File: config.mk
export PLATFORM = ihp-sg13g2
export DESIGN_NAME = cla_seq_adder_flat
export DESIGN_NICKNAME = d
export VERILOG_FILES = /design/src/rtl/cla_seq_adder_if.sv /design/src/rtl/cla_seq_adder.sv /design/src/flat_wrapper.sv
export SDC_FILE = /design/constraint.sdc
export NUM_CORES = 1
export LEC_CHECK = 0
export ABC_AREA = 0
export BUFFER_PORTS_ARGS = -buffer_cell sg13g2_buf_2
export CAP_MARGIN = 20
export CORE_MARGIN = 35
export CORE_UTILIZATION = 40
export CTS_CLUSTER_DIAMETER = 50
export CTS_CLUSTER_SIZE = 6
export DETAILED_ROUTE_END_ITERATION = 16
export GPL_ROUTABILITY_DRIVEN = 0
export SLEW_MARGIN = 20
export SYNTH_ARGS = -nofsm -noshare
export SYNTH_HDL_FRONTEND = slang
export SYNTH_SLANG_ARGS = --single-unit
File: constraint.sdc
create_clock -name clk -period 4.2 [get_ports clk]
set_input_delay 0.21 -clock clk [delete_from_list [all_inputs] [get_ports clk]]
set_output_delay 0.21 -clock clk [all_outputs]
set_load 0.01 [all_outputs]
File: src/rtl/cla_seq_adder_if.sv
// Operand/result handshake bundle for cla_seq_adder: operands with valid/ready in,
// result with valid/ready out. WIDTH must match the adder instance it connects to.
interface cla_seq_adder_if #(
    parameter int WIDTH = 16
);
    logic             in_valid;
    logic             in_ready;
    logic [WIDTH-1:0] a;
    logic [WIDTH-1:0] b;
    logic             cin;
    logic             out_valid;
    logic             out_ready;
    logic [WIDTH-1:0] sum;
    logic             cout;
    logic             ovf;

    modport master (
        output in_valid, a, b, cin, out_ready,
        input  in_ready, out_valid, sum, cout, ovf
    );

    modport slave (
        input  in_valid, a, b, cin, out_ready,
        output in_ready, out_valid, sum, cout, ovf
    );
endinterface

File: src/rtl/cla_seq_adder.sv
// Wide adder streaming operands one nibble per cycle through a single 4-bit CLA slice.
// Latency: result valid WIDTH/4 edges after accept; throughput one result per WIDTH/4+1 cycles.
// Backpressure: result held in DONE until out_ready; new operands accepted on the consuming edge.
module cla_seq_adder #(
    parameter int WIDTH = 16
) (
    input logic           clk,
    input logic           rst_n,
    cla_seq_adder_if.slave bus
);
    localparam int N    = WIDTH / 4;
    localparam int IDXW = (N > 1) ? $clog2(N) : 1;
    localparam logic [IDXW-1:0] LAST = IDXW'(N - 1);

    typedef enum logic [1:0] {IDLE, CALC, DONE} state_t;

    state_t            state;
    state_t            state_nxt;
    logic [WIDTH-1:0]  op_a;
    logic [WIDTH-1:0]  op_b;
    logic [WIDTH-1:0]  sum_q;
    logic              carry;
    logic              cout_q;
    logic              ovf_q;
    logic [IDXW-1:0]   idx;
    logic              ready_c;
    logic              valid_c;
    logic              accept;

    logic [3:0] na, nb, p, g, s;
    logic       c1, c2, c3, c4;

    // 4-bit lookahead slice on the current nibble
    always_comb begin
        na = op_a[{idx, 2'b00} +: 4];
        nb = op_b[{idx, 2'b00} +: 4];
        p  = na ^ nb;
        g  = na & nb;
        c1 = g[0] | (p[0] & carry);
        c2 = g[1] | (p[1] & g[0]) | (p[1] & p[0] & carry);
        c3 = g[2] | (p[2] & g[1]) | (p[2] & p[1] & g[0]) | (p[2] & p[1] & p[0] & carry);
        c4 = g[3] | (p[3] & g[2]) | (p[3] & p[2] & g[1]) | (p[3] & p[2] & p[1] & g[0])
           | (p[3] & p[2] & p[1] & p[0] & carry);
        s  = p ^ {c3, c2, c1, carry};
    end

    always_comb begin
        state_nxt = state;
        ready_c   = 1'b0;
        valid_c   = 1'b0;
        case (state)
            IDLE: ready_c = rst_n;
            CALC: if (idx == LAST) state_nxt = DONE;
            DONE: begin
                valid_c = 1'b1;
                ready_c = rst_n & bus.out_ready;
                if (bus.out_ready) state_nxt = IDLE;
            end
            default: state_nxt = IDLE;
        endcase
        accept = bus.in_valid & ready_c;
        if (accept) state_nxt = CALC;
    end

    always_ff @(posedge clk) begin
        if (!rst_n) state <= IDLE;
        else        state <= state_nxt;
    end

    always_ff @(posedge clk) begin
        if (!rst_n) begin
            op_a   <= '0;
            op_b   <= '0;
            sum_q  <= '0;
            carry  <= 1'b0;
            cout_q <= 1'b0;
            ovf_q  <= 1'b0;
            idx    <= '0;
        end else if (accept) begin
            op_a  <= bus.a;
            op_b  <= bus.b;
            carry <= bus.cin;
            idx   <= '0;
        end else if (state == CALC) begin
            sum_q[{idx, 2'b00} +: 4] <= s;
            carry <= c4;
            if (idx == LAST) begin
                cout_q <= c4;
                ovf_q  <= c3 ^ c4;
            end else begin
                idx <= idx + 1'b1;
            end
        end
    end

    assign bus.in_ready  = ready_c;
    assign bus.out_valid = valid_c;
    assign bus.sum       = sum_q;
    assign bus.cout      = cout_q;
    assign bus.ovf       = ovf_q;
endmodule

File: src/flat_wrapper.sv
// flat-port wrapper written by rule: the top's interface ports become plain ports
module cla_seq_adder_flat 
#(
    parameter int WIDTH = 16
)
  (clk, rst_n, bus_in_valid, bus_a, bus_b, bus_cin, bus_out_ready, bus_in_ready, bus_out_valid, bus_sum, bus_cout, bus_ovf);
  cla_seq_adder_if #(.WIDTH(WIDTH)) bus_i ();
  input logic clk;
  input logic rst_n;
  input wire logic [$bits(bus_i.in_valid)-1:0] bus_in_valid;
  input wire logic [$bits(bus_i.a)-1:0] bus_a;
  input wire logic [$bits(bus_i.b)-1:0] bus_b;
  input wire logic [$bits(bus_i.cin)-1:0] bus_cin;
  input wire logic [$bits(bus_i.out_ready)-1:0] bus_out_ready;
  output wire logic [$bits(bus_i.in_ready)-1:0] bus_in_ready;
  output wire logic [$bits(bus_i.out_valid)-1:0] bus_out_valid;
  output wire logic [$bits(bus_i.sum)-1:0] bus_sum;
  output wire logic [$bits(bus_i.cout)-1:0] bus_cout;
  output wire logic [$bits(bus_i.ovf)-1:0] bus_ovf;
  assign bus_i.in_valid = bus_in_valid;
  assign bus_i.a = bus_a;
  assign bus_i.b = bus_b;
  assign bus_i.cin = bus_cin;
  assign bus_i.out_ready = bus_out_ready;
  assign bus_in_ready = bus_i.in_ready;
  assign bus_out_valid = bus_i.out_valid;
  assign bus_sum = bus_i.sum;
  assign bus_cout = bus_i.cout;
  assign bus_ovf = bus_i.ovf;
  cla_seq_adder #(.WIDTH(WIDTH)) u_core (.clk(clk), .rst_n(rst_n), .bus(bus_i));
endmodule
==> flow_summary.toml, run 1 <==
[yosys]
syn_area_per_cell_um2 = 19.6
yosys_register_bits = 55
synthTopCellsByArea = "dfrbpq_1, mux2_1, and2_1"
ys_seq_area_share_pct = 51.4
synth_cell_types = 31
yosysWarnings = 1
synthCells = 267
yosysTopAreaCell = "dfrbpq_1"
netlist.area_leader.share_pct = 51.4
netlist_area_mm2 = 0.00524

[floorplanning]
start_util_pct = 41.8
core_mm2 = 0.0125
tap_cells = 0
pin_count = 57
rows = 29
dieWidth_um = 184
die_height_um = 184
die_area_mm2 = 0.0340

[grt]
track_usage_pct = 3.95
grt_max_degree = 9
grt_overflow = 0
grt_pass1_vias = 2276
grt_first_pass_wirelength_um = 14900
antenna_found_initial = 0

[sta]
hold_violations = 0
fmax_ghz = 0.539
drv_fanout = 0
min_period_over_period_pct = 44.2
tightestPinTransition_ns = 0.514
timing.hold.ws_ns = 0.200
clock_skew_ns = 0.00511
maxSlewViolCount = 0
layout_min_cycle_time_ns = 1.86
setup_viol = 0
final.setup.tns_ns = 0
timing.slew.headroom_pct = 79.5
rsz0062_at_grt = "no"

[cts]
path_clk_slew_ns = 0.05
insertion_delay_ns = 0.24
cts_resized = 0
cts_root_buffer = "buf_4"
cts_buffer_depth = 2
cts.sinks = 55
htree_levels = 3
cts_setup_buffers = 0
cts_tree = "done"
cts_buffers = 9
ctsHoldBuffers = 0

[route]
wl_um = 9990
drtIter0Drc = 50
via_per_inst = 5.25
drc_errors = 0
drt-metal2-wl_um = 4970
first_pass_iters = 4
dr_wl_metal3_um = 4950
metal4_length_um = 51
vias = 2042
ant_nets = 0
post_drt_wl_per_cell_um = 25.7

[power]
p_leak_nw = 414
peakVddDrop_v = 0.00212
powerDensity_mw_per_mm2 = 164

[setup_path]
cpPeakStageDelay_ns = 0.32
slowest_stage = "dfrbpq_1"
critPathCapture = "u_core.bus.sum[15]"
critPathTopFamily = "buffers and inverters"
crit_required_ns = 4.32
path_class = "register to register"
rr_worst_depth = 8
crit_chain = "buf_1 -> mux4_1 -> a21o_1 -> nand3_1 -> a21o_1 -> buf_1 -> and2_1 -> or4_1"
path_depth = 8
worst-path-max-fanout = 8
worstSetupStartpointType = "register"
r2r_end = "u_core.bus.sum[15]"
rr_startpoint = "u_core.idx[0]"
rrSetupSlack_ns = 2.34
worstSetupStartpoint = "u_core.idx[0]"
arrival_ns = 1.98
path_buf_inv = 2
cp-end-kind = "register"

[finish]
final_common_cell = "buf_2"
fin_cells = 389
final_cell_mix = "buf_2, dfrbpq_1, tiehi, and2_1, mux2_1"
fin_util_pct = 49.5
antenna_cells = 0
nets = 427
area.growth.synth_to_final_pct = 18.3
drive_above_1_share_pct = 17.2

[placement]
placed_cells = 379
hpwlAfterDp_um = 8270
io_buffers = 56

[worst_hold_path]
hp-start = "rst_n"
worst_hold_path_type = "input port to register"

[run]
cap_viol_max_count = 0

[outcome]
outcome = "complete, no violations"
## layer usage
| layer | share of wire, % | GRT usage, % | vias up |
|---|---|---|---|
| Metal1 | - | - | 1161 |
| Metal2 | 50 | 8.48 | 870 |
| Metal3 | 50 | 7.41 | 9 |
| Metal4 | 0.51 | 0 | 2 |
| Metal5 | 0.26 | 0 | - |
## through the flow
| stage | cell area, um^2 | power [W] | setup WS (ns) |
|---|---|---|---|
| global route | 6200 | 0.00105 | 2.24 |
| CTS | 6200 | 0.00103 | 2.34 |
| detailed placement | 6060 | 0.000839 | 2.36 |
| global placement | 6060 | 0.000839 | 2.44 |
| finish | 6200 | 0.00102 | 2.34 |
| floorplan | 5630 | 0.000816 | 2.87 |
## synthesized netlist by cell type
| master | number |
|---|---|
| tiehi | 1 |
| mux2_1 | 32 |
| a21oi_1 | 14 |
| and2_1 | 36 |
| a22oi_1 | 1 |
| mux4_1 | 8 |
| or3_1 | 3 |
| dfrbpq_1 | 55 |
| nand2b_1 | 6 |
| or2_1 | 4 |
| nand3_1 | 5 |
| buf_16 | 2 |
| and3_1 | 3 |
| or4_1 | 1 |
| nand3b_1 | 7 |
| nand2_2 | 1 |
| o21ai_1 | 10 |
| nor2b_1 | 1 |
| nand2_1 | 24 |
| buf_2 | 1 |
| nor3_1 | 5 |
| xnor2_1 | 4 |
| a221oi_1 | 1 |
| buf_4 | 2 |
| buf_1 | 11 |
| nand4_1 | 4 |
| nor2_1 | 11 |
| inv_1 | 6 |
| nor2_2 | 1 |
| xor2_1 | 3 |
| a21o_1 | 4 |
## registers in the layout, summed over array words and instances, names as in the netlist
| register | count |
|---|---|
| u_core.bus.sum | 16 |
| u_core.op_a | 16 |
| u_core.op_b | 16 |
| u_core.idx | 2 |
| u_core.state | 2 |
| u_core.bus.cout | 1 |
| u_core.bus.ovf | 1 |
| u_core.carry | 1 |
## kinds of logic (layout without fill, tap and decap cells)
logic type      count (synthesis)  count (layout)  synth area share, %
simple gates                  112             112                 19.4
compound gates                 30              30                 5.61
xor+xnor                        7               7                 1.94
mux                            40              40                 16.9
buf+inv                        22              90                 4.61
other cells                     1              55                0.139
flops                          55              55                 51.4
## area by class of cell
cell class / count / area [um^2]
Clock buffer: 9 / 131
Clock inverter: 1 / 5.44
Fill cell: 765 / 6330
Inverter: 6 / 32.7
Multi-Input combinational cell: 189 / 2300
Sequential cell: 55 / 2690
Tie cell: 55 / 399
Timing Repair Buffer: 74 / 639
## worst reg2reg max path, stage by stage, from the launching register on
cell and delay, ns:
dfrbpq_1 0.32, buf_1 0.30, mux4_1 0.27, a21o_1 0.14
nand3_1 0.15, a21o_1 0.16, buf_1 0.13, and2_1 0.10
or4_1 0.17
## where the power goes
group          total [W]  internal (W)  switching (W)
Combinational  0.0000932     0.0000513      0.0000419
Clock           0.000188     0.0000798       0.000108
Sequential      0.000736      0.000728     0.00000777
## how the worst min path moves through the flow
stage	endpoint	slack (ns)	depth (start not counted)
after global placement	u_core.bus.sum[13]	0.29	2
after floorplan	u_core.bus.sum[6]	0.30	2
after CTS	u_core.state[1]	0.18	4
after detailed placement	u_core.bus.sum[12]	0.29	2
final	u_core.carry	0.20	3
after global routing	u_core.state[1]	0.18	4
Power figures use the tool's default switching activity.
==> run 2, diff against run 1 <==
- clock period: 4.2 -> 1.85 ns (I/O delays scaled with it)
==> run 2 against run 1 <==
- routed wire length grew 4.1%
- non-clock buffer count rose by 7
- design area grew 1.1%
- sequential cell count unchanged
- clock skew rose by 0.0028 ns
==> flow_summary.toml, run 2 (synthesis results as in run 1) <==
[floorplanning]
rows = 29
tap_cells = 0
dieWidth_um = 184
start_util_pct = 41.8
core_mm2 = 0.0125
die_height_um = 184
pin_count = 57
die_area_mm2 = 0.0340

[sta]
timing.slew.headroom_pct = 87.5
min_period_over_period_pct = 87.8
rsz0062_at_grt = "no"
fmax_ghz = 0.615
final.setup.tns_ns = 0
maxSlewViolCount = 0
setup_viol = 0
layout_min_cycle_time_ns = 1.63
tightestPinTransition_ns = 0.313
timing.hold.ws_ns = 0.0551
hold_violations = 0
drv_fanout = 0
clock_skew_ns = 0.00787

[route]
post_drt_wl_per_cell_um = 26.3
drc_errors = 0
drt-metal2-wl_um = 5290
drtIter0Drc = 71
metal4_length_um = 58
ant_nets = 0
via_per_inst = 5.32
dr_wl_metal3_um = 5050
first_pass_iters = 4
wl_um = 10400
vias = 2108
highest_layer = "Metal4"

[finish]
area.growth.synth_to_final_pct = 19.6
antenna_cells = 0
final_common_cell = "buf_2"
final_cell_mix = "buf_2, dfrbpq_1, tiehi, and2_1, mux2_1"
fin_util_pct = 50.0
drive_above_1_share_pct = 17.2
nets = 434
nFillCells = 751

[cts]
path_clk_slew_ns = 0.05
cts_resized = 0
cts_tree = "done"
cts_root_buffer = "buf_4"
cts_setup_buffers = 0
cts.sinks = 55
ctsHoldBuffers = 0
htree_levels = 3
insertion_delay_ns = 0.24
cts_buffers = 9
cts_buffer_depth = 2

[power]
powerDensity_mw_per_mm2 = 371
p_leak_nw = 414
peakVddDrop_v = 0.00488

[setup_path]
path_class = "register to register"
arrival_ns = 1.75
worstSetupStartpointType = "register"
worst-path-max-fanout = 8
cp-end-kind = "register"
crit_required_ns = 1.98

[outcome]
outcome = "complete, no violations"

[grt]
grt_max_degree = 9
antenna_found_initial = 0
grt_first_pass_wirelength_um = 15900
grt_overflow = 0
track_usage_pct = 4.20
grt_pass1_vias = 2307

[placement]
io_buffers = 56
hpwlAfterDp_um = 8600

[run]
cap_viol_max_count = 0

[worst_hold_path]
worst_hold_path_type = "input port to register"
-- run 2: cell types whose count changed in the layout (fill, tap and decap cells not counted), sizes merged --
cell	change
buf	+7
-- run 2: worst max-delay path, stage by stage (launching register included) --
cell and delay [ns]:
dfrbpq_1 0.30, buf_1 0.22, mux4_1 0.18, a21o_1 0.13, nand3_1 0.14, a21o_1 0.17, buf_1 0.13, nor3_1 0.12
or4_1 0.11
-- run 2: final cells by class --
| class | count | area (um^2) | area share [%] |
|---|---|---|---|
| repair buffers | 81 | 706 | 11.3 |
| inverters | 6 | 32.7 | 0.521 |
| clock buffers | 9 | 131 | 2.09 |
| clock inverters | 1 | 5.44 | 0.0869 |
| tie cells | 55 | 399 | 6.37 |
| multi-input cells | 189 | 2300 | 36.7 |
| flip-flops and latches | 55 | 2690 | 43.0 |
-- run 2: worst paths after layout --
check | endpoint | slack (ns) | cells past startpoint | start
worst max-delay path | u_core.bus.sum[15] | 0.22 | 8 | u_core.idx[1]
worst min-delay path | u_core.op_a[7] | 0.06 | 2 | rst_n
worst max register to register | u_core.bus.sum[15] | 0.22 | 8 | u_core.idx[1]
worst min register to register | u_core.bus.sum[10] | 0.30 | 2 | u_core.bus.sum[10]
-- run 2: metal layers --
| metal | vias up | GRT usage (%) |
|---|---|---|
| Metal5 | - | 0 |
| Metal4 | 0 | 0 |
| Metal3 | 12 | 7.50 |
| Metal2 | 922 | 9.49 |
| Metal1 | 1174 | - |
-- run 2: power by group --
group | switching, W | internal, W
logic | 0.0000967 | 0.000119
clock network | 0.000255 | 0.000181
registers | 0.0000182 | 0.00165
total | 0.000370 | 0.00195
-- run 2: through the flow --
step | instances | power, W | instance area, um^2 | setup slack (ns)
2_1_floorplan | 321 | 0.00185 | 5630 | 0.517
3_3_place_gp | 386 | 0.00191 | 6130 | 0.360
3_5_place_dp | 386 | 0.00191 | 6130 | 0.251
4_1_cts | 396 | 0.00234 | 6270 | 0.224
5_1_grt | 396 | 0.00240 | 6270 | 0.123
6_report | 396 | 0.00232 | 6270 | 0.225
==> run 3, diff against run 2 <==
- clock period: 1.85 -> 1.7 ns (I/O delays scaled with it)
==> run 3 against run 2 <==
- worst hold slack better by 0.015 ns
- non-clock buffer count is 2 higher
- sequential cell count stayed put
- combinational power is 11% higher
- via count is 1.9% lower
- maximum frequency is 5.8% higher
- routed wire length is 0.61% lower
- critical path type unchanged
- largest power group unchanged
==> flow_summary.toml, run 3 (synthesis results as in run 1) <==
[sta]
maxSlewViolCount = 0
layout_min_cycle_time_ns = 1.54
final.setup.worst_slack_ns = 0.164
min_period_over_period_pct = 90.4
fmax_ghz = 0.651
final.setup.tns_ns = 0
drv_fanout = 0
setup_viol = 0
clock_skew_ns = 0.00642
hold_violations = 0
tightestPinTransition_ns = 0.255
rsz0062_at_grt = "no"
timing.slew.headroom_pct = 89.8

[setup_path]
path_class = "register to register"
worstSetupStartpointType = "register"
crit_chain = "buf_1 -> mux4_1 -> a21o_1 -> nand3_1 -> a21o_1 -> a21o_1 -> o21ai_1"
slowest_stage = "mux4_1"
crit_required_ns = 1.80
worst-path-max-fanout = 8
cpPeakStageDelay_ns = 0.24
crit_top_cell = "a21o_1"
cp-end-kind = "register"
arrival_ns = 1.64

[floorplanning]
dieWidth_um = 184
rows = 29
tap_cells = 0
pin_count = 57
core_mm2 = 0.0125
die_height_um = 184
die_area_mm2 = 0.0340
start_util_pct = 41.8

[route]
drc_errors = 0
post_drt_wl_per_cell_um = 26.0
metal4_length_um = 118
drt-metal2-wl_um = 5380
wl_um = 10300
highest_layer = "Metal4"
first_pass_iters = 4
dr_wl_metal3_um = 4830
drtIter0Drc = 83
vias = 2068
ant_nets = 0
via_per_inst = 5.20

[placement]
io_buffers = 56
pre_cts_slack_ns = 0.139
hpwlAfterDp_um = 8660

[power]
swShare_pct = 15.6
p_total_w = 0.00252
peakVddDrop_v = 0.00454
p_int_w = 0.00213
seqPwrFrac_pct = 72.1
power_frac_comb_pct = 9.5
switching_power_w = 0.000392
p_leak_nw = 414
powerDensity_mw_per_mm2 = 402
power_frac_clock_pct = 18.4

[finish]
nFillCells = 742
area.growth.synth_to_final_pct = 19.7
final_cell_mix = "buf_2, dfrbpq_1, tiehi, and2_1, mux2_1"
multiInputGateArea_mm2 = 0.00230
antenna_cells = 0
nets = 436
drive_above_1_share_pct = 17.8
final_common_cell = "buf_2"
seq_area_mm2 = 0.00269

[cts]
cts_setup_buffers = 0
htree_levels = 3
cts_buffers = 9
ctsHoldBuffers = 0
insertion_delay_ns = 0.24
cts.sinks = 55
cts_resized = 0
cts_tree = "done"
path_clk_slew_ns = 0.05
cts_root_buffer = "buf_4"
cts_buffer_depth = 2

[grt]
grt_max_degree = 9
grt_first_pass_wirelength_um = 15500
antenna_found_initial = 0
grt_overflow = 0
track_usage_pct = 4.14
grt_pass1_vias = 2269

[outcome]
outcome = "complete, no violations"

[run]
cap_viol_max_count = 0

[worst_hold_path]
worst_hold_path_type = "input port to register"
[run 3: cell count changes in the layout (fill, tap and decap cells not counted), sizes merged]
cell | before | now
buf | 90 | 92
[run 3: final timing paths]
path | startpoint | endpoint | slack [ns] | depth (start not counted)
worst max-delay path | u_core.idx[0] | u_core.carry | 0.16 | 7
worst min-delay path | bus_out_ready | u_core.state[1] | 0.07 | 4
worst max register to register | u_core.idx[0] | u_core.carry | 0.16 | 7
worst min register to register | u_core.bus.sum[10] | u_core.bus.sum[10] | 0.30 | 2
[run 3: critical path, delay by kind of cell (launching register included)]
kind,cells,cell delay (ns)
muxes,1,0.24
buffers and inverters,1,0.18
AOI/OAI and AO/OA,4,0.64
DFF,1,0.19
and+or+nand+nor,1,0.15
[run 3: metal layers]
layer | vias to the layer above | GRT usage [%]
Metal4 | 0 | 0
Metal2 | 867 | 9.66
Metal5 | - | 0
Metal1 | 1176 | -
Metal3 | 25 | 7.16
[run 3: through the flow]
step | util, % | instances | area [um^2] | hold WS [ns]
6_report | 50.1 | 398 | 6270 | 0.0698
2_1_floorplan | - | 321 | 5630 | 0.228
4_1_cts | 49.9 | 396 | 6250 | 0.0583
3_3_place_gp | 48.9 | 386 | 6120 | 0.288
3_5_place_dp | 48.9 | 386 | 6120 | 0.287
5_1_grt | 50.1 | 398 | 6270 | 0.0581
[run 3: area by class of cell]
cell class / instances / share of cell area [%]
Multi-Input combinational cell: 189 / 36.6
Inverter: 6 / 0.521
Clock buffer: 9 / 2.08
Sequential cell: 55 / 43.0
Clock inverter: 1 / 0.0868
Tie cell: 55 / 6.37
Timing Repair Buffer: 83 / 11.3
[run 3: power by group through the flow]
| stage | logic, W | registers (W) | clock network (W) |
|---|---|---|---|
| floorplan | 0.000181 | 0.00184 | 0 |
| finish | 0.000239 | 0.00182 | 0.000465 |
| global placement | 0.000230 | 0.00184 | 0 |
| CTS | 0.000235 | 0.00182 | 0.000485 |
| global route | 0.000262 | 0.00182 | 0.000524 |
| detailed placement | 0.000234 | 0.00184 | 0 |
